===== config.mk =====
export PLATFORM = asap7
export DESIGN_NAME = mem_port_arbiter
export DESIGN_NICKNAME = d
export VERILOG_FILES = /design/src/rtl/mem_port_arbiter_pkg.sv /design/src/rtl/rr_pick2.sv /design/src/rtl/vDFF.sv /design/src/rtl/mem_port_arbiter.sv
export SDC_FILE = /design/constraint.sdc
export NUM_CORES = 1
export LEC_CHECK = 0
export BUFFER_PORTS_ARGS = -buffer_cell BUFx2_ASAP7_75t_R
export CAP_MARGIN = 25
export CELL_PAD_IN_SITES_DETAIL_PLACEMENT = 2
export CELL_PAD_IN_SITES_GLOBAL_PLACEMENT = 2
export CORE_ASPECT_RATIO = 1.25
export CORE_MARGIN = 2.5
export CORE_UTILIZATION = 30
export CORNER = BC
export CTS_CLUSTER_DIAMETER = 15
export DETAILED_ROUTE_END_ITERATION = 10
export GPL_ROUTABILITY_DRIVEN = 0
export PLACE_DENSITY = 0.87
export SYNTH_ARGS = -nofsm -noshare
export SYNTH_HDL_FRONTEND = slang
export SYNTH_SLANG_ARGS = --single-unit

===== constraint.sdc =====
# times in ps, capacitances in fF
create_clock -name clk -period 249 [get_ports clk]
set_input_delay 74.7 -clock clk [delete_from_list [all_inputs] [get_ports clk]]
set_output_delay 74.7 -clock clk [all_outputs]
set_load 1 [all_outputs]

===== src/rtl/mem_port_arbiter_pkg.sv =====
// Shared definitions for the program/data RAM port arbiter: FSM encoding,
// requester IDs and default bus widths.
package mem_port_arbiter_pkg;

  localparam int AW_DEF = 8;
  localparam int DW_DEF = 16;

  typedef enum logic [1:0] {
    IDLE   = 2'b00,
    ACCESS = 2'b01,
    DONE   = 2'b10
  } state_t;

  localparam logic OWN_CPU = 1'b0;
  localparam logic OWN_DBG = 1'b1;

endpackage


===== src/rtl/rr_pick2.sv =====
// Combinational two-way round-robin chooser: a lone request wins outright,
// a tie goes to the port that did not win last time.
module rr_pick2
  import mem_port_arbiter_pkg::*;
(
  input  logic [1:0] req,
  input  logic       last,
  output logic       grant_valid,
  output logic       grant_id
);

  always_comb begin
    // NOTE: every output gets a default first so no path can infer a latch.
    grant_valid = |req;
    grant_id    = OWN_CPU;
    unique case (req)
      2'b01:   grant_id = OWN_CPU;
      2'b10:   grant_id = OWN_DBG;
      2'b11:   grant_id = ~last;
      default: grant_id = OWN_CPU;
    endcase
  end

endmodule


===== src/rtl/vDFF.sv =====
// Plain N-bit D flip-flop bank. Any reset handling is muxed ahead of D by the user.
module vDFF #(
  parameter int N = 1
) (
  input  logic         clk,
  input  logic [N-1:0] D,
  output logic [N-1:0] Q
);

  // NOTE: flops are written with <= so every register samples pre-edge values.
  always_ff @(posedge clk) Q <= D;

endmodule


===== src/rtl/mem_port_arbiter.sv =====
// Shares the single-ported program/data RAM between the CPU memory port and the
// debug/loader port; one 3-cycle IDLE/ACCESS/DONE transaction at a time.
module mem_port_arbiter
  import mem_port_arbiter_pkg::*;
#(
  parameter int AW = AW_DEF,
  parameter int DW = DW_DEF
) (
  input  logic          clk,
  input  logic          reset,

  input  logic          cpu_req,
  input  logic          cpu_we,
  input  logic [AW-1:0] cpu_addr,
  input  logic [DW-1:0] cpu_wdata,
  output logic          cpu_ack,
  output logic [DW-1:0] cpu_rdata,

  input  logic          dbg_req,
  input  logic          dbg_we,
  input  logic [AW-1:0] dbg_addr,
  input  logic [DW-1:0] dbg_wdata,
  output logic          dbg_ack,
  output logic [DW-1:0] dbg_rdata,

  output logic [AW-1:0] mem_addr,
  output logic [DW-1:0] mem_wdata,
  output logic          mem_write,
  input  logic [DW-1:0] mem_rdata,

  output logic          busy,
  output logic          owner
);

  state_t        w_state;
  state_t        w_state_next;
  logic [1:0]    w_state_d;
  logic [1:0]    w_state_q;

  logic          w_grant_valid;
  logic          w_grant_id;
  logic          w_grant;
  logic          w_sel_we;
  logic [AW-1:0] w_sel_addr;
  logic [DW-1:0] w_sel_wdata;

  logic          r_we;
  logic [AW-1:0] r_mem_addr;
  logic [DW-1:0] r_mem_wdata;
  logic          r_mem_write;
  logic          r_owner;
  logic          r_last_owner;
  logic          r_cpu_ack;
  logic          r_dbg_ack;
  logic [DW-1:0] r_cpu_rdata;
  logic [DW-1:0] r_dbg_rdata;

  rr_pick2 u_pick (
    .req         ({dbg_req, cpu_req}),
    .last        (r_last_owner),
    .grant_valid (w_grant_valid),
    .grant_id    (w_grant_id)
  );

  assign w_grant = (w_state == IDLE) && w_grant_valid;

  assign w_sel_we    = (w_grant_id == OWN_DBG) ? dbg_we    : cpu_we;
  assign w_sel_addr  = (w_grant_id == OWN_DBG) ? dbg_addr  : cpu_addr;
  assign w_sel_wdata = (w_grant_id == OWN_DBG) ? dbg_wdata : cpu_wdata;

  always_comb begin
    w_state_next = w_state;
    unique case (w_state)
      IDLE:    if (w_grant_valid) w_state_next = ACCESS;
      ACCESS:  w_state_next = DONE;
      DONE:    w_state_next = IDLE;
      default: w_state_next = IDLE;
    endcase
  end

  assign w_state_d = reset ? w_state_next : IDLE;

  vDFF #(.N(2)) u_state_reg (
    .clk (clk),
    .D   (w_state_d),
    .Q   (w_state_q)
  );

  assign w_state = state_t'(w_state_q);

  // Address/data latch straight into the RAM-facing registers, so they hold
  // their last value outside ACCESS without any extra muxing.
  always_ff @(posedge clk) begin
    if (!reset) begin
      r_we         <= 1'b0;
      r_mem_addr   <= '0;
      r_mem_wdata  <= '0;
      r_mem_write  <= 1'b0;
      r_owner      <= OWN_CPU;
      r_last_owner <= OWN_DBG;
      r_cpu_ack    <= 1'b0;
      r_dbg_ack    <= 1'b0;
      r_cpu_rdata  <= '0;
      r_dbg_rdata  <= '0;
    end else begin
      r_mem_write <= 1'b0;
      r_cpu_ack   <= 1'b0;
      r_dbg_ack   <= 1'b0;

      if (w_grant) begin
        r_owner      <= w_grant_id;
        r_last_owner <= w_grant_id;
        r_we         <= w_sel_we;
        r_mem_addr   <= w_sel_addr;
        r_mem_wdata  <= w_sel_wdata;
        r_mem_write  <= w_sel_we;
      end

      if (w_state == ACCESS) begin
        r_cpu_ack <= (r_owner == OWN_CPU);
        r_dbg_ack <= (r_owner == OWN_DBG);
      end

      if ((w_state == DONE) && !r_we) begin
        if (r_owner == OWN_CPU) r_cpu_rdata <= mem_rdata;
        else                    r_dbg_rdata <= mem_rdata;
      end
    end
  end

  // A reset arriving during ACCESS must keep the pending write out of the RAM,
  // so the registered enable is also qualified by reset.
  assign mem_write = r_mem_write & reset;
  assign mem_addr  = r_mem_addr;
  assign mem_wdata = r_mem_wdata;

  // RAM data only arrives in DONE, so the ack cycle forwards it directly and
  // the holding register takes over from the next cycle on.
  assign cpu_rdata = (r_cpu_ack && !r_we) ? mem_rdata : r_cpu_rdata;
  assign dbg_rdata = (r_dbg_ack && !r_we) ? mem_rdata : r_dbg_rdata;

  assign cpu_ack = r_cpu_ack;
  assign dbg_ack = r_dbg_ack;
  assign busy    = (w_state != IDLE);
  assign owner   = r_owner;

endmodule


===== asap7_excerpts/config.mk =====
# Excerpt of asap7/config.mk
# The design's config.mk overrides what is set with ?=.
export DONT_USE_CELLS          = *x1p*_ASAP7* *xp*_ASAP7*
export DONT_USE_CELLS          += SDF* ICG*
export PLACE_DENSITY ?= 0.60
export MIN_ROUTING_LAYER       ?= M2
export MIN_CLK_ROUTING_LAYER   ?= M4
export MAX_ROUTING_LAYER       ?= M7

===== asap7_excerpts/tech.lef =====
# Excerpt of asap7/lef/asap7_tech_1x_201209.lef
LAYER M1
  TYPE ROUTING ;
  DIRECTION VERTICAL ;
  PITCH 0.036 ;
  WIDTH 0.018 ;
END M1
LAYER M2
  TYPE ROUTING ;
  DIRECTION HORIZONTAL ;
  WIDTH 0.018 ;
  PITCH 0.045 0.036 ;
END M2
LAYER M3
  TYPE ROUTING ;
  DIRECTION VERTICAL ;
  PITCH 0.036 ;
  WIDTH 0.018 ;
END M3
LAYER M4
  TYPE ROUTING ;
  DIRECTION HORIZONTAL ;
  PITCH 0.048 ;
  WIDTH 0.024 ;
END M4
LAYER M5
  TYPE ROUTING ;
  DIRECTION VERTICAL ;
  PITCH 0.048 ;
  WIDTH 0.024 ;
END M5
LAYER M6
  TYPE ROUTING ;
  DIRECTION HORIZONTAL ;
  PITCH 0.064 ;
  WIDTH 0.032 ;
END M6
LAYER M7
  TYPE ROUTING ;
  DIRECTION VERTICAL ;
  PITCH 0.064 ;
  WIDTH 0.032 ;
  TYPE ROUTING ;
  DIRECTION VERTICAL ;
END M7
# Excerpt of asap7/lef/asap7sc7p5t_28_R_1x_220121a.lef
SITE asap7sc7p5t
  CLASS CORE ;
  SIZE 0.054 BY 0.270 ;
END asap7sc7p5t

===== asap7_excerpts/setRC.tcl =====
# Excerpt of asap7/setRC.tcl
# kohm/um and fF/um, for estimates until the routed wires are extracted.
set_layer_rc -layer M2 -resistance 4.62311E-02 -capacitance 1.84542E-01
set_layer_rc -layer M3 -resistance 3.63251E-02 -capacitance 1.53955E-01
set_layer_rc -layer M4 -resistance 2.03083E-02 -capacitance 1.89434E-01
set_layer_rc -layer M5 -resistance 1.93005E-02 -capacitance 1.71593E-01
set_layer_rc -layer M6 -resistance 1.18619E-02 -capacitance 1.76146E-01
set_layer_rc -layer M7 -resistance 1.25311E-02 -capacitance 1.47030E-01
set_wire_rc -signal -resistance 3.23151E-02 -capacitance 1.73323E-01
set_wire_rc -clock -resistance 5.13971E-02 -capacitance 1.44549E-01

===== asap7_excerpts/cells.lib =====
/* Excerpt of the cell library that the flow read, with its values unchanged. Cells: for some kinds
   of gate, the type with the most total area after synthesis of run 1. It also covers part of the
   worst setup path after synthesis of run 1. Delay tables are given for some arcs of that path.
   Where several tables fit an arc's edges, the slowest sets its delay; tables that set no delay on
   this path are left out. All files have the units and conditions of the first. Other cells,
   attributes and tables are omitted. */
/* asap7/lib/NLDM/asap7sc7p5t_AO_RVT_FF_nldm_211120.lib.gz */
library (asap7sc7p5t_AO_RVT_FF_nldm_211120) {
  delay_model : table_lookup;
  capacitive_load_unit (1,ff);
  leakage_power_unit : "1pW";
  time_unit : "1ps";
  voltage_unit : "1V";
  nom_temperature : 0;
  nom_voltage : 0.77;
  operating_conditions (PVT_0P77V_0C) {
    process : 1;
    temperature : 0;
    voltage : 0.77;
  }
  cell (AO221x1_ASAP7_75t_R) {
    area : 0.1458;
    leakage_power () {
      value : 77.6341;
    }
    pin (Y) {
      direction : output;
      function : "(A1 * A2) + (B1 * B2) + (C)";
    }
    pin (A1) {
      direction : input;
      capacitance : 0.524398;
    }
    pin (A2) {
      direction : input;
      capacitance : 0.490212;
    }
    pin (B1) {
      direction : input;
      capacitance : 0.570435;
    }
    pin (B2) {
      direction : input;
      capacitance : 0.537586;
    }
    pin (C) {
      direction : input;
      capacitance : 0.534412;
    }
  }
}
/* asap7/lib/NLDM/asap7sc7p5t_OA_RVT_FF_nldm_211120.lib.gz */
library (asap7sc7p5t_OA_RVT_FF_nldm_211120) {
  lu_table_template (delay_template_7x7_x1) {
    variable_1 : input_net_transition;
    variable_2 : total_output_net_capacitance;
  }
  cell (OA211x2_ASAP7_75t_R) {
    area : 0.11664;
    leakage_power () {
      value : 109.87;
    }
    pin (Y) {
      direction : output;
      function : "(A1 * B * C) + (A2 * B * C)";
    }
    pin (A1) {
      direction : input;
      capacitance : 0.541166;
    }
    pin (A2) {
      direction : input;
      capacitance : 0.570419;
    }
    pin (B) {
      direction : input;
      capacitance : 0.437017;
    }
    pin (C) {
      direction : input;
      capacitance : 0.447261;
    }
  }
  cell (OA21x2_ASAP7_75t_R) {
    area : 0.10206;
    pin (Y) {
      direction : output;
      function : "(A1 * B) + (A2 * B)";
      timing () {
        related_pin : "B";
        timing_sense : positive_unate;
        timing_type : combinational;
        when : "(A1 * !A2)";
        cell_rise (delay_template_7x7_x1) {
          index_1 ("5, 10, 20, 40, 80, 160, 320");
          index_2 ("1.44, 2.88, 5.76, 11.52, 23.04, 46.08, 92.16");
          values ( \
            "16.2206, 18.7715, 23.1502, 31.1067, 46.4611, 76.8978, 137.659", \
            "17.1387, 19.688, 24.067, 32.0298, 47.3849, 77.8255, 138.587", \
            "18.9316, 21.4773, 25.8598, 33.8223, 49.1643, 79.6105, 140.368", \
            "21.713, 24.3251, 28.7729, 36.8195, 52.1936, 82.6403, 143.418", \
            "25.7161, 28.3808, 32.8934, 40.9589, 56.4464, 86.9932, 147.727", \
            "31.0501, 33.8855, 38.5195, 46.6284, 62.1785, 92.6434, 153.608", \
            "37.5161, 40.666, 45.6937, 54.1401, 69.7116, 100.244, 161.192" \
          );
        }
      }
    }
    pin (A1) {
      direction : input;
      capacitance : 0.618357;
    }
    pin (A2) {
      direction : input;
      capacitance : 0.64849;
    }
    pin (B) {
      direction : input;
      capacitance : 0.636321;
    }
  }
}
/* asap7/lib/NLDM/asap7sc7p5t_SIMPLE_RVT_FF_nldm_211120.lib.gz */
library (asap7sc7p5t_SIMPLE_RVT_FF_nldm_250407) {
  lu_table_template (delay_template_7x7) {
    variable_1 : input_net_transition;
    variable_2 : total_output_net_capacitance;
  }
  cell (AND2x2_ASAP7_75t_R) {
    area : 0.08748;
    cell_leakage_power : 91.3895;
    leakage_power () {
      value : 91.3895;
    }
    pin (Y) {
      direction : output;
      function : "(A * B)";
    }
    pin (A) {
      direction : input;
      capacitance : 0.565527;
    }
    pin (B) {
      direction : input;
      capacitance : 0.577011;
    }
  }
  cell (NAND2x1_ASAP7_75t_R) {
    area : 0.08748;
    cell_leakage_power : 73.0228;
    leakage_power () {
      value : 73.0228;
    }
    pin (Y) {
      direction : output;
      function : "(!A) + (!B)";
      timing () {
        related_pin : "B";
        timing_sense : negative_unate;
        timing_type : combinational;
        cell_rise (delay_template_7x7) {
          index_1 ("5, 10, 20, 40, 80, 160, 320");
          index_2 ("0.72, 1.44, 2.88, 5.76, 11.52, 23.04, 46.08");
          values ( \
            "6.22961, 8.31209, 12.2772, 19.9626, 35.14, 65.3641, 125.764", \
            "7.80387, 9.91639, 13.8902, 21.6295, 36.8554, 67.1283, 127.512", \
            "10.0462, 12.84, 17.2648, 25.0184, 40.2995, 70.6058, 131.058", \
            "13.3297, 16.99, 22.7989, 31.8865, 47.2529, 77.6117, 138.115", \
            "18.2496, 23.0692, 30.6842, 42.7136, 61.0688, 91.7357, 152.261", \
            "25.8527, 32.0535, 42.1948, 58.0262, 82.2779, 119.461, 180.477", \
            "38.1517, 46.3585, 59.5284, 80.5217, 112.785, 161.697, 236.168" \
          );
        }
      }
    }
    pin (A) {
      direction : input;
      capacitance : 1.07898;
    }
    pin (B) {
      direction : input;
      capacitance : 1.08055;
    }
  }
}
/* asap7/lib/NLDM/asap7sc7p5t_SEQ_RVT_FF_nldm_220123.lib */
library (asap7sc7p5t_SEQ_RVT_FF_nldm_220123) {
  cell (DFFHQNx1_ASAP7_75t_R) {
    area : 0.2916;
    leakage_power () {
      value : 150.698;
    }
    pin (QN) {
      direction : output;
      function : "IQN";
    }
    pin (CLK) {
      direction : input;
      capacitance : 0.52201;
    }
    pin (D) {
      direction : input;
      capacitance : 0.62135;
    }
    ff (IQN,IQNN) {
      clocked_on : "CLK";
      next_state : "!D";
    }
  }
}

Use of the excerpt's cells after synthesis of run 1
{"cell": "DFFHQNx1", "n": 64, "total_area_um2": 18.662}
{"cell": "OA211x2", "n": 56, "total_area_um2": 6.532}
{"cell": "NAND2x1", "n": 67, "total_area_um2": 5.861}
{"cell": "OA21x2", "n": 36, "total_area_um2": 3.674}
{"cell": "AO221x1", "n": 24, "total_area_um2": 3.499}
{"cell": "AND2x2", "n": 31, "total_area_um2": 2.712}
{"cell": "types not in the excerpt (14)", "n": 73, "total_area_um2": 5.030}
{"cell": "all cells", "n": 351, "total_area_um2": 45.971}

Slew, load and delay along the worst setup path after synthesis of run 1
OpenSTA, ideal clock, no wires.
{"block": "synth_path_start", "path_type": "reg2out", "launch_clock_arrival_ps": 0.0}
{"cell": "DFFHQNx1", "arc": "CLK->QN", "edges": "rise->rise", "input_transition_ps": 0.0, "load_cap_fF": 2.84, "arc_delay_ps": 40.8}
{"cell": "NAND2x1", "arc": "B->Y", "edges": "rise->fall", "input_transition_ps": 25.7, "load_cap_fF": 3.89, "arc_delay_ps": 17.2}
{"cell": "BUFx2", "arc": "A->Y", "edges": "fall->fall", "input_transition_ps": 23.7, "load_cap_fF": 10.81, "arc_delay_ps": 31.2}
{"cell": "NAND2x1", "arc": "B->Y", "edges": "fall->rise", "input_transition_ps": 29.6, "load_cap_fF": 0.64, "arc_delay_ps": 11.3}
{"cell": "OA21x2", "arc": "B->Y", "edges": "rise->rise", "input_transition_ps": 12.5, "load_cap_fF": 1.00, "arc_delay_ps": 16.8}
{"block": "synth_path_end", "arrival_time_ps": 117.2, "required_ps": 174.3, "setup_slack_ps": 57.1}

==> run metrics, run 1 <==
status=complete, but fails checks; violated checks=setup timing; fmax=3950 MHz; final core occ=0.411; Seq pwr share=0.411; internal power=around 0.81 mW; final WL=1440 µm; TritonCTS buffer count=9; #FFs+latches synth=64; vias in the first global route=3790; synthesized area=46.0 µm²; antenna cells=0; I/O Buffers=130; WP data required=approximately 170 ps; share of the synthesized area in the top cell type=0.406; Die Ht=about 19 µm; synthesized instance count=351; I/O pin cnt=131; largest stage delay on the critical path=~53 ps; CP max stage cell=DFFHQNx2; M2 WL=470 µm; fin nets=~550; DR WL M4=268 µm; Sink Count=64; worst skew pair latency=46 ps; dpl hpwl=1120 µm; CTS H-Tree Depth=3; Yosys warnings=1; Comb power frac=0.219; CTS tree=done; Initial Util=0.309; synthesized net count=421; Overall Global Routing Usage=0.0556; RSZ-0062 raised after global routing=yes; crit-path cells=NAND2x2 > BUFx6f > NAND2x1 > OA21x2 > BUFx3; NetSw=0.270 mW; Worst Path Max Fanout=8; Pre-Repair DR Iteration Count=4; count of different cell masters after synthesis=20; CTS max path bufs=2; die area=slightly above 300 µm²; sequential fraction of the synthesis area=0.406; DRC viols=0; total power density per cell area=between 15000 and 20000 mW/mm²; clock power share=0.370; DR iter-0 viols=155; ys async rst share=0; Critical Path Source Type=flip-flop; final period demand of the worst path=253 ps; Antenna Nets Post-Route=0; via count=~3700; crit path capture type=primary output; Critical Path AT=~180 ps; slew margin rel.=0.669; Slew @ Worst Pin=between 100 and 150 ps; global-route wire length before repair=between 2000 and 2500 µm; largest net degree at the start of global routing=62; skew final=2.45 ps; FP Rows=50; Root Driver=BUFx4; period utilization=1.02; Overflow after GRT=0; dominant cell type by area after synthesis=DFFHQNx1; Die Wd=16.1 µm; ys flop type=DFFHQNx1; Layout area overhead=33.1%; Setup TNS=-64.0 ps; Via density=between 6 and 7; Worst Hold Class=reg -> reg; MaxCap Viol Count=0; Net Sw Frac=0.251; leakage power=about 40 nW; Core ar.=149 µm²; Peak VDD IR=5.42 mV; critical path class=reg -> out; Final setup viols=29; share of layout cells above drive strength 1=0.625; DP Worst Slack=about 37 ps; M3 WL=627 µm; Final Hold Viols=0; clk slew on worst S/H paths=16 ps; fin. max-slew vios=0; syn avg cell area=around 0.13 µm²; WL/cell=2.46 µm; leading post-synthesis cells by cell area=DFFHQNx1 41%, OA211x2 14%, NAND2x1 13%; worst setup margin=-4.41 ps
-- power groups by stage --
stage          combinational [mW]  sequential [mW]  clock (mW)
6_report                    0.235            0.442       0.398
2_1_floorplan               0.149            0.453           0
4_1_cts                     0.237            0.442       0.404
3_5_place_dp                0.227            0.454           0
3_3_place_gp                0.223            0.454           0
5_1_grt                     0.249            0.443       0.416
-- worst max-delay path: cells and delay by family (launching register included) --
kind	cells	cell delay, ps
buffers and inverters	2	33
AND/OR/NAND/NOR	2	30
AO/OA/AOI/OAI	1	13
flip-flops	1	53
-- cell usage after synthesis, types with 2 or more instances --
library cell	number
OA21x2	36
AO221x1	24
DFFHQNx1	64
AND2x2	31
OR4x1	2
NAND2x1	67
OA211x2	56
BUFx3	4
BUFx6f	3
OAI21x1	2
INVx1	31
BUFx2	23
-- cell usage in the layout, fill, tap and decap left out, types with 2 or more instances in the layout --
master      n
BUFx3      36
BUFx2     104
BUFx4       9
BUFx4f      2
AND2x2     31
OAI21x1     2
OA21x2     36
INVx1      31
DFFHQNx1   63
NAND2x2    11
BUFx6f      7
OR4x1       2
NAND2x1    56
BUFx24      2
AO221x1    24
OA211x2    56
-- metal layers --
layer	share of wire	track usage	vias to the layer above
M7	0	0	-
M6	0	0	0
M5	0.049	0.0221	0
M4	0.19	0.0603	55
M3	0.44	0.102	216
M2	0.33	0.0919	1930
M1	-	-	1477
-- per-stage QoR --
stage | hold slack (ps) | total power [mW] | instance area [µm²] | cells
6_report | 46.3 | 1.08 | 61.2 | 583
5_1_grt | 47.4 | 1.11 | 61.2 | 583
4_1_cts | 46.2 | 1.08 | 60.6 | 581
3_5_place_dp | 47.4 | 0.681 | 57.0 | 562
3_3_place_gp | 45.8 | 0.677 | 57.0 | 562
2_1_floorplan | 44.5 | 0.602 | 46.0 | 351
-- flip-flops by register name, summed over array words and instances (netlist names) --
| register | cells |
|---|---|
| r_last_owner | 1 |
| cpu_ack | 1 |
| mem_wdata | 16 |
| owner | 1 |
| u_state_reg.Q | 2 |
| mem_addr | 8 |
| r_dbg_rdata | 16 |
| dbg_ack | 1 |
| r_we | 1 |
| r_cpu_rdata | 16 |
| r_mem_write | 1 |
-- worst paths after layout --
check	startpoint	endpoint	slack, ps	cells past startpoint
min	owner	cpu_ack	46	1
max	r_we	cpu_rdata[11]	-4	5
max reg2reg	r_we	r_cpu_rdata[1]	66	5
min reg2reg	owner	cpu_ack	46	1
-- kinds of logic (layout without fill, tap and decap cells) --
| kind of cell | after synthesis | in the layout | synth area share |
|---|---|---|---|
| flip-flops | 64 | 64 | 0.406 |
| buffers and inverters | 63 | 195 | 0.0859 |
| AND/OR/NAND/NOR | 104 | 104 | 0.200 |
| AO/OA/AOI/OAI | 120 | 120 | 0.308 |
-- what timing repair did --
action / CTS / global route
hold buffers: 0 / 0
pin swaps: 2 / 2
resized for setup: 38 / 10
cloned: 1 / 1
endpoints found under the setup margin: 30 / 31
setup buffers: 2 / 1
-- area by class of cell --
type                            instances  area [µm²]
Clock buffer                           15        2.33
Clock inverter                          1       0.102
Fill cell                             902        87.5
Inverter                               33        1.49
Multi-Input combinational cell        224        24.0
Sequential cell                        64        18.7
Tap cell                              100        2.92
Timing Repair Buffer                  146        11.7
Note: power is estimated with default switching activity, not from simulation.
==> run 2: changes to the inputs <==
--- a/config.mk
+++ b/config.mk
@@ -16,7 +16,10 @@
 export CTS_CLUSTER_DIAMETER = 15
 export DETAILED_ROUTE_END_ITERATION = 10
 export GPL_ROUTABILITY_DRIVEN = 0
-export PLACE_DENSITY = 0.87
+export PLACE_DENSITY = 0.86
 export SYNTH_ARGS = -nofsm -noshare
 export SYNTH_HDL_FRONTEND = slang
+export SYNTH_HIERARCHICAL = 1
+export SYNTH_MINIMUM_KEEP_SIZE = 0
 export SYNTH_SLANG_ARGS = --single-unit
+export TNS_END_PERCENT = 100
==> run 2 against run 1 <==
The run still ends with setup timing unresolved. Final cell count up 7.9%. Register-to-register slack worse by 9 ps. Non-clock buffer count up 3. Global-route usage up 0.41 points. Critical endpoint unchanged. Combinational power up 11%. First-iteration DRC count down 52%. Synthesized area up 8.2%. Utilization down 1.7 points. Via count up 18%. Routed wire length up 13%. Clock skew up 0.44 ps. Sequential cell count unchanged.
==> run metrics, run 2 <==
CTS H-Tree Depth=3; synthesized net count=between 400 and 500; Pre-Repair DR Iteration Count=5; min-delay src=mem_wdata[11]; Hold EP=mem_wdata[11]; TritonCTS buffer count=9; slew margin rel.=0.731; final WL=1620 µm; via count=around 4300; die area=320 µm²; dominant cell type by area after synthesis=DFFHQNx1; most common cell after layout, fill and taps aside=BUFx2; Core ar.=161 µm²; dpl hpwl=1240 µm; critical path class=reg -> out; ys async rst share=0; synthesized instance count=399; Die Ht=19.4 µm; M3 WL=about 730 µm; Antenna Nets Post-Route=0; Tot Pwr=1.01 mW; violated checks=setup timing; share of the synthesized area in the top cell type=0.375; skew final=2.89 ps; Overflow after GRT=0; fin nets=591; DR WL M4=308 µm; MaxCap Viol Count=0; #FFs+latches synth=64; fin. max-slew vios=0; RR Endpoint=r_cpu_rdata[0]; ys flop type=DFFHQNx1; Worst Hold Class=reg -> reg; I/O Buffers=130; DR iter-0 viols=75; antenna cells=0; FP Rows=52; worst setup margin=-2.00 ps; fmax=approximately 4000 MHz; leakage power=41.0 nW; I/O pin cnt=around 130; RSZ-0062 raised after global routing=yes; Root Driver=BUFx4; Layout area overhead=27.6%; syn avg cell area=between 0.1 and 0.15 µm²; Reg2Reg Depth=4; Initial Util=0.309; CTS tree=done; Via density=6.88; Final Hold Viols=0; Yosys warnings=34; WP data required=174 ps; reg2reg start=u_state_reg/Q[0]; Critical Path Source Type=flip-flop; worst hold stages=1; synthesized area=49.7 µm²; Critical Path AT=176 ps; largest net degree at the start of global routing=36; total power density per cell area=between 15000 and 20000 mW/mm²; Min Hold Slack=35.4 ps; period utilization=1.01; worst skew pair latency=46 ps; Overall Global Routing Usage=0.0596; Die Wd=16.5 µm; Slew @ Worst Pin=86.1 ps; DRC viols=0; share of layout cells above drive strength 1=0.518; crit path capture type=primary output; leading post-synthesis cells by cell area=DFFHQNx1 38%, OA211x2 7.7%, OR5x1 7.5%; most frequent cells in the layout=100 x BUFx2, 64 x DFFHQNx1, 63 x INVx1; status=complete, but fails checks; Peak VDD IR=3.66 mV; global-route wire length before repair=2410 µm; count of different cell masters after synthesis=21; Final setup viols=15; M2 WL=509 µm; Worst Path Max Fanout=9; WL/cell=2.58 µm; sequential fraction of the synthesis area=0.375; Synth top cells by count=64 x DFFHQNx1, 64 x INVx1, 34 x OR3x1; vias in the first global route=~4300; clk slew on worst S/H paths=17 ps; reg2reg setup slack=57 ps; final period demand of the worst path=251 ps; CTS max path bufs=2; Hold Buf Count CTS=0; Sink Count=between 60 and 70
## run 2: changes by cell type after synthesis, moves of 3 or more
| cell | change |
|---|---|
| AOI21x1 | +25 |
| NAND2x1 | -67 |
| BUFx2 | +7 |
| INVx1 | +33 |
| AO21x1 | +6 |
| AO221x1 | -24 |
| AND3x1 | +3 |
| INVx3 | +3 |
| OR5x1 | +32 |
| OAI22x1 | +24 |
| OA21x2 | -4 |
| OA211x2 | -23 |
| OR3x1 | +34 |
## run 2: cell type report
type / count / area, µm²
Multi-Input combinational cell: 226 / 24.6
Timing Repair Buffer: 149 / 12.1
Tap cell: 104 / 3.03
Fill cell: 1022 / 97.3
Sequential cell: 64 / 18.7
Clock buffer: 11 / 1.43
Inverter: 71 / 3.30
Clock inverter: 4 / 0.321
## run 2: repair_timing
| action | in CTS | in global routing |
|---|---|---|
| setup endpoints to repair | 32 | 32 |
| cloned | 2 | 4 |
| resized for setup | 16 | 35 |
| endpoints found under the hold margin | 0 | 0 |
| setup buffers | 3 | 2 |
| pin swaps | 1 | 9 |
## run 2: routing by layer
metal,vias to the layer above,track usage,share of wire
M1,1645,-,-
M2,2309,0.106,0.31
M3,305,0.111,0.45
M4,64,0.0600,0.19
M5,2,0.0188,0.044
M6,2,0,0
M7,-,0,0
## run 2: worst max-delay path by stage
| stage | slack, ps | cells after the start | endpoint | start |
|---|---|---|---|---|
| global route | -8 | 5 | cpu_rdata[3] | r_we |
| detailed placement | 29 | 5 | cpu_rdata[11] | r_we |
| global placement | 34 | 5 | dbg_rdata[12] | r_we |
| finish | -2 | 5 | cpu_rdata[11] | r_we |
| CTS | -0.9 | 5 | dbg_rdata[15] | r_we |
| floorplan | 46 | 5 | cpu_rdata[4] | r_we |
## run 2: per-stage QoR
stage / cell area, µm² / setup slack (ps) / cells / utilization / setup TNS (ps)
floorplan: 49.7 / 46.0 / 399 / - / 0
global placement: 59.7 / 34.3 / 604 / 0.372 / 0
detailed placement: 59.7 / 29.1 / 604 / 0.372 / 0
CTS: 62.3 / -0.938 / 624 / 0.388 / -8.53
global route: 63.5 / -7.75 / 629 / 0.395 / -198
finish: 63.5 / -2.00 / 629 / 0.395 / -10.2
## run 2: report_power, final
part | internal (mW) | switching [mW]
combinational | 0.126 | 0.133
clock | 0.154 | 0.153
sequential | 0.424 | 0.0152
total | 0.705 | 0.301
## run 2: logic make-up after synthesis
| family | synth area share |
|---|---|
| AOI/OAI and AO/OA | 0.283 |
| buffers and inverters | 0.139 |
| and+or+nand+nor | 0.203 |
| DFF | 0.375 |
## run 2: worst max-delay path, cell delays in order (launching register included)
cell and delay (ps):
DFFHQNx1 46, INVx3 16, BUFx12f 18, OR3x1 21
OA21x2 13, BUFx3 13
==> run 3: changes to the inputs <==
--- a/config.mk
+++ b/config.mk
@@ -5,14 +5,16 @@
 export SDC_FILE = /design/constraint.sdc
 export NUM_CORES = 1
 export LEC_CHECK = 0
+export ABC_AREA = 0
 export BUFFER_PORTS_ARGS = -buffer_cell BUFx2_ASAP7_75t_R
 export CAP_MARGIN = 25
 export CELL_PAD_IN_SITES_DETAIL_PLACEMENT = 2
 export CELL_PAD_IN_SITES_GLOBAL_PLACEMENT = 2
-export CORE_ASPECT_RATIO = 1.25
+export CORE_ASPECT_RATIO = 0.8
 export CORE_MARGIN = 2.5
 export CORE_UTILIZATION = 30
 export CORNER = BC
+export CTS_BUF_LIST = BUFx8_ASAP7_75t_R
 export CTS_CLUSTER_DIAMETER = 15
 export DETAILED_ROUTE_END_ITERATION = 10
 export GPL_ROUTABILITY_DRIVEN = 0
==> run 3 against run 2 <==
The run now ends clean. Die area about the same. Setup slack better by 4.6 ps. Total power grew 3.7%. Via count decreased by 1.3%. Sequential share of layout area is 0.73 points higher. Clock skew shrank 0.43 ps. Utilization down 0.39 points. Combinational power shrank 5%. First-iteration DRC count decreased by 19%. Fmax rose by 1.9%. Critical path depth stayed put. Clock power up 15%.
==> run metrics, run 3 (synthesized netlist as in run 2, its figures left out) <==
Tot Pwr=1.04 mW; final core occ=0.391; worst hold stages=1; WL/cell=2.73 µm; Worst Hold Class=reg -> reg; Peak VDD IR=5.08 mV; RSZ-0062 raised after global routing=yes; worst setup margin=2.59 ps; register area=18.7 µm²; I/O Buffers=130; DRC viols=0; reg2reg setup slack=57 ps; fin nets=between 500 and 600; vias in the first global route=roughly 4300; Die Wd=19.4 µm; CTS max path bufs=2; period utilization=0.990; CTS H-Tree Depth=3; fin. max-slew vios=0; dpl hpwl=1240 µm; status=complete, no violations; final WL=1640 µm; largest net degree at the start of global routing=41; clk slew on worst S/H paths=11 ps; MaxCap Viol Count=0; critical path class=reg -> out; FP Rows=between 40 and 50; Sink Count=64; Overall Global Routing Usage=0.0609; worst skew pair latency=40 ps; TritonCTS buffer count=9; area of the multi-input gates=24.3 µm²; Slew @ Worst Pin=about 92 ps; post-route design area=between 60 and 70 µm²; Final Hold Viols=0; DR iter-0 viols=just over 60; min-delay src=mem_wdata[8]; Via density=about 7.1; crit path capture type=primary output; RR Endpoint=mem_wdata[8]; die area=320 µm²; total power density per cell area=between 15000 and 20000 mW/mm²; share of layout cells above drive strength 1=0.511; Core ar.=158 µm²; reg2reg start=u_state_reg/Q[0]; Hold Buf Count CTS=0; dpl cell area=59.1 µm²; Reg2Reg Depth=5; skew final=2.45 ps; M2 WL=about 560 µm; Die Ht=between 15 and 20 µm; via count=4269; I/O pin cnt=~130; WP data required=174 ps; Final setup viols=0; most frequent cells in the layout=122 x BUFx2, 64 x INVx1, 64 x DFFHQNx1; Min Hold Slack=about 36 ps; global-route wire length before repair=2440 µm; Root Driver=BUFx8; slew margin rel.=0.714; Hold EP=mem_wdata[8]; final period demand of the worst path=~250 ps; CTS tree=done; Overflow after GRT=0; Pre-Repair DR Iteration Count=4; fill count=992; fmax=between 4000 and 5000 MHz; Antenna Nets Post-Route=0; most common cell after layout, fill and taps aside=BUFx2; DR WL M4=225 µm; Initial Util=0.314; DP Worst Slack=around 32 ps; antenna cells=0; Critical Path AT=172 ps; Worst Path Max Fanout=20; Layout area overhead=24.5%; Critical Path Source Type=flip-flop; M3 WL=743 µm; leakage power=39.5 nW
-- run 3: worst max-delay path by stage --
stage | start | endpoint | slack (ps) | cells after the start
floorplan | r_we | cpu_rdata[4] | 46 | 5
global placement | mem_rdata[2] | cpu_rdata[2] | 36 | 4
detailed placement | r_we | dbg_rdata[10] | 32 | 5
CTS | r_we | dbg_rdata[10] | -3 | 5
global route | r_we | cpu_rdata[0] | -5 | 5
finish | r_we | cpu_rdata[0] | 3 | 5
-- run 3: repair_timing --
action / 4_1_cts / 5_1_grt
gates cloned: 0 / 1
resized for setup: 4 / 11
setup endpoints to repair: 32 / 32
pin swaps: 1 / 8
setup buffers: 1 / 1
endpoints found under the hold margin: 0 / 0
-- run 3: final cells by class --
type                    count  area share
clock inverters             4     0.00400
repair buffers            145       0.180
multi-input cells         224       0.392
well taps                  82      0.0386
clock buffers              11      0.0311
flip-flops and latches     64       0.301
inverters                  71      0.0530
-- run 3: critical path: stages, from the launching register on --
cell,delay (ps)
DFFHQNx1,43
INVx2,12
BUFx10,21
OR3x1,23
OA21x2,13
BUFx2,14
-- run 3: power by group --
group	internal (mW)	leakage [nW]	switching, mW
clock network	0.204	1.82	0.148
registers	0.427	10.4	0.0152
logic	0.116	27.3	0.131
total	0.748	39.5	0.295
-- run 3: metrics by stage --
stage               TNS (ps)  instances
global placement           0        583
CTS                    -12.7        599
global route           -61.8        601
detailed placement         0        583
finish                     0        601
floorplan                  0        399
-- run 3: per-layer routing --
metal / global-route usage / share of wire
M7: 0 / 0
M6: 0 / 0
M5: 0.0248 / 0.066
M2: 0.108 / 0.34
M4: 0.0527 / 0.14
M3: 0.116 / 0.45
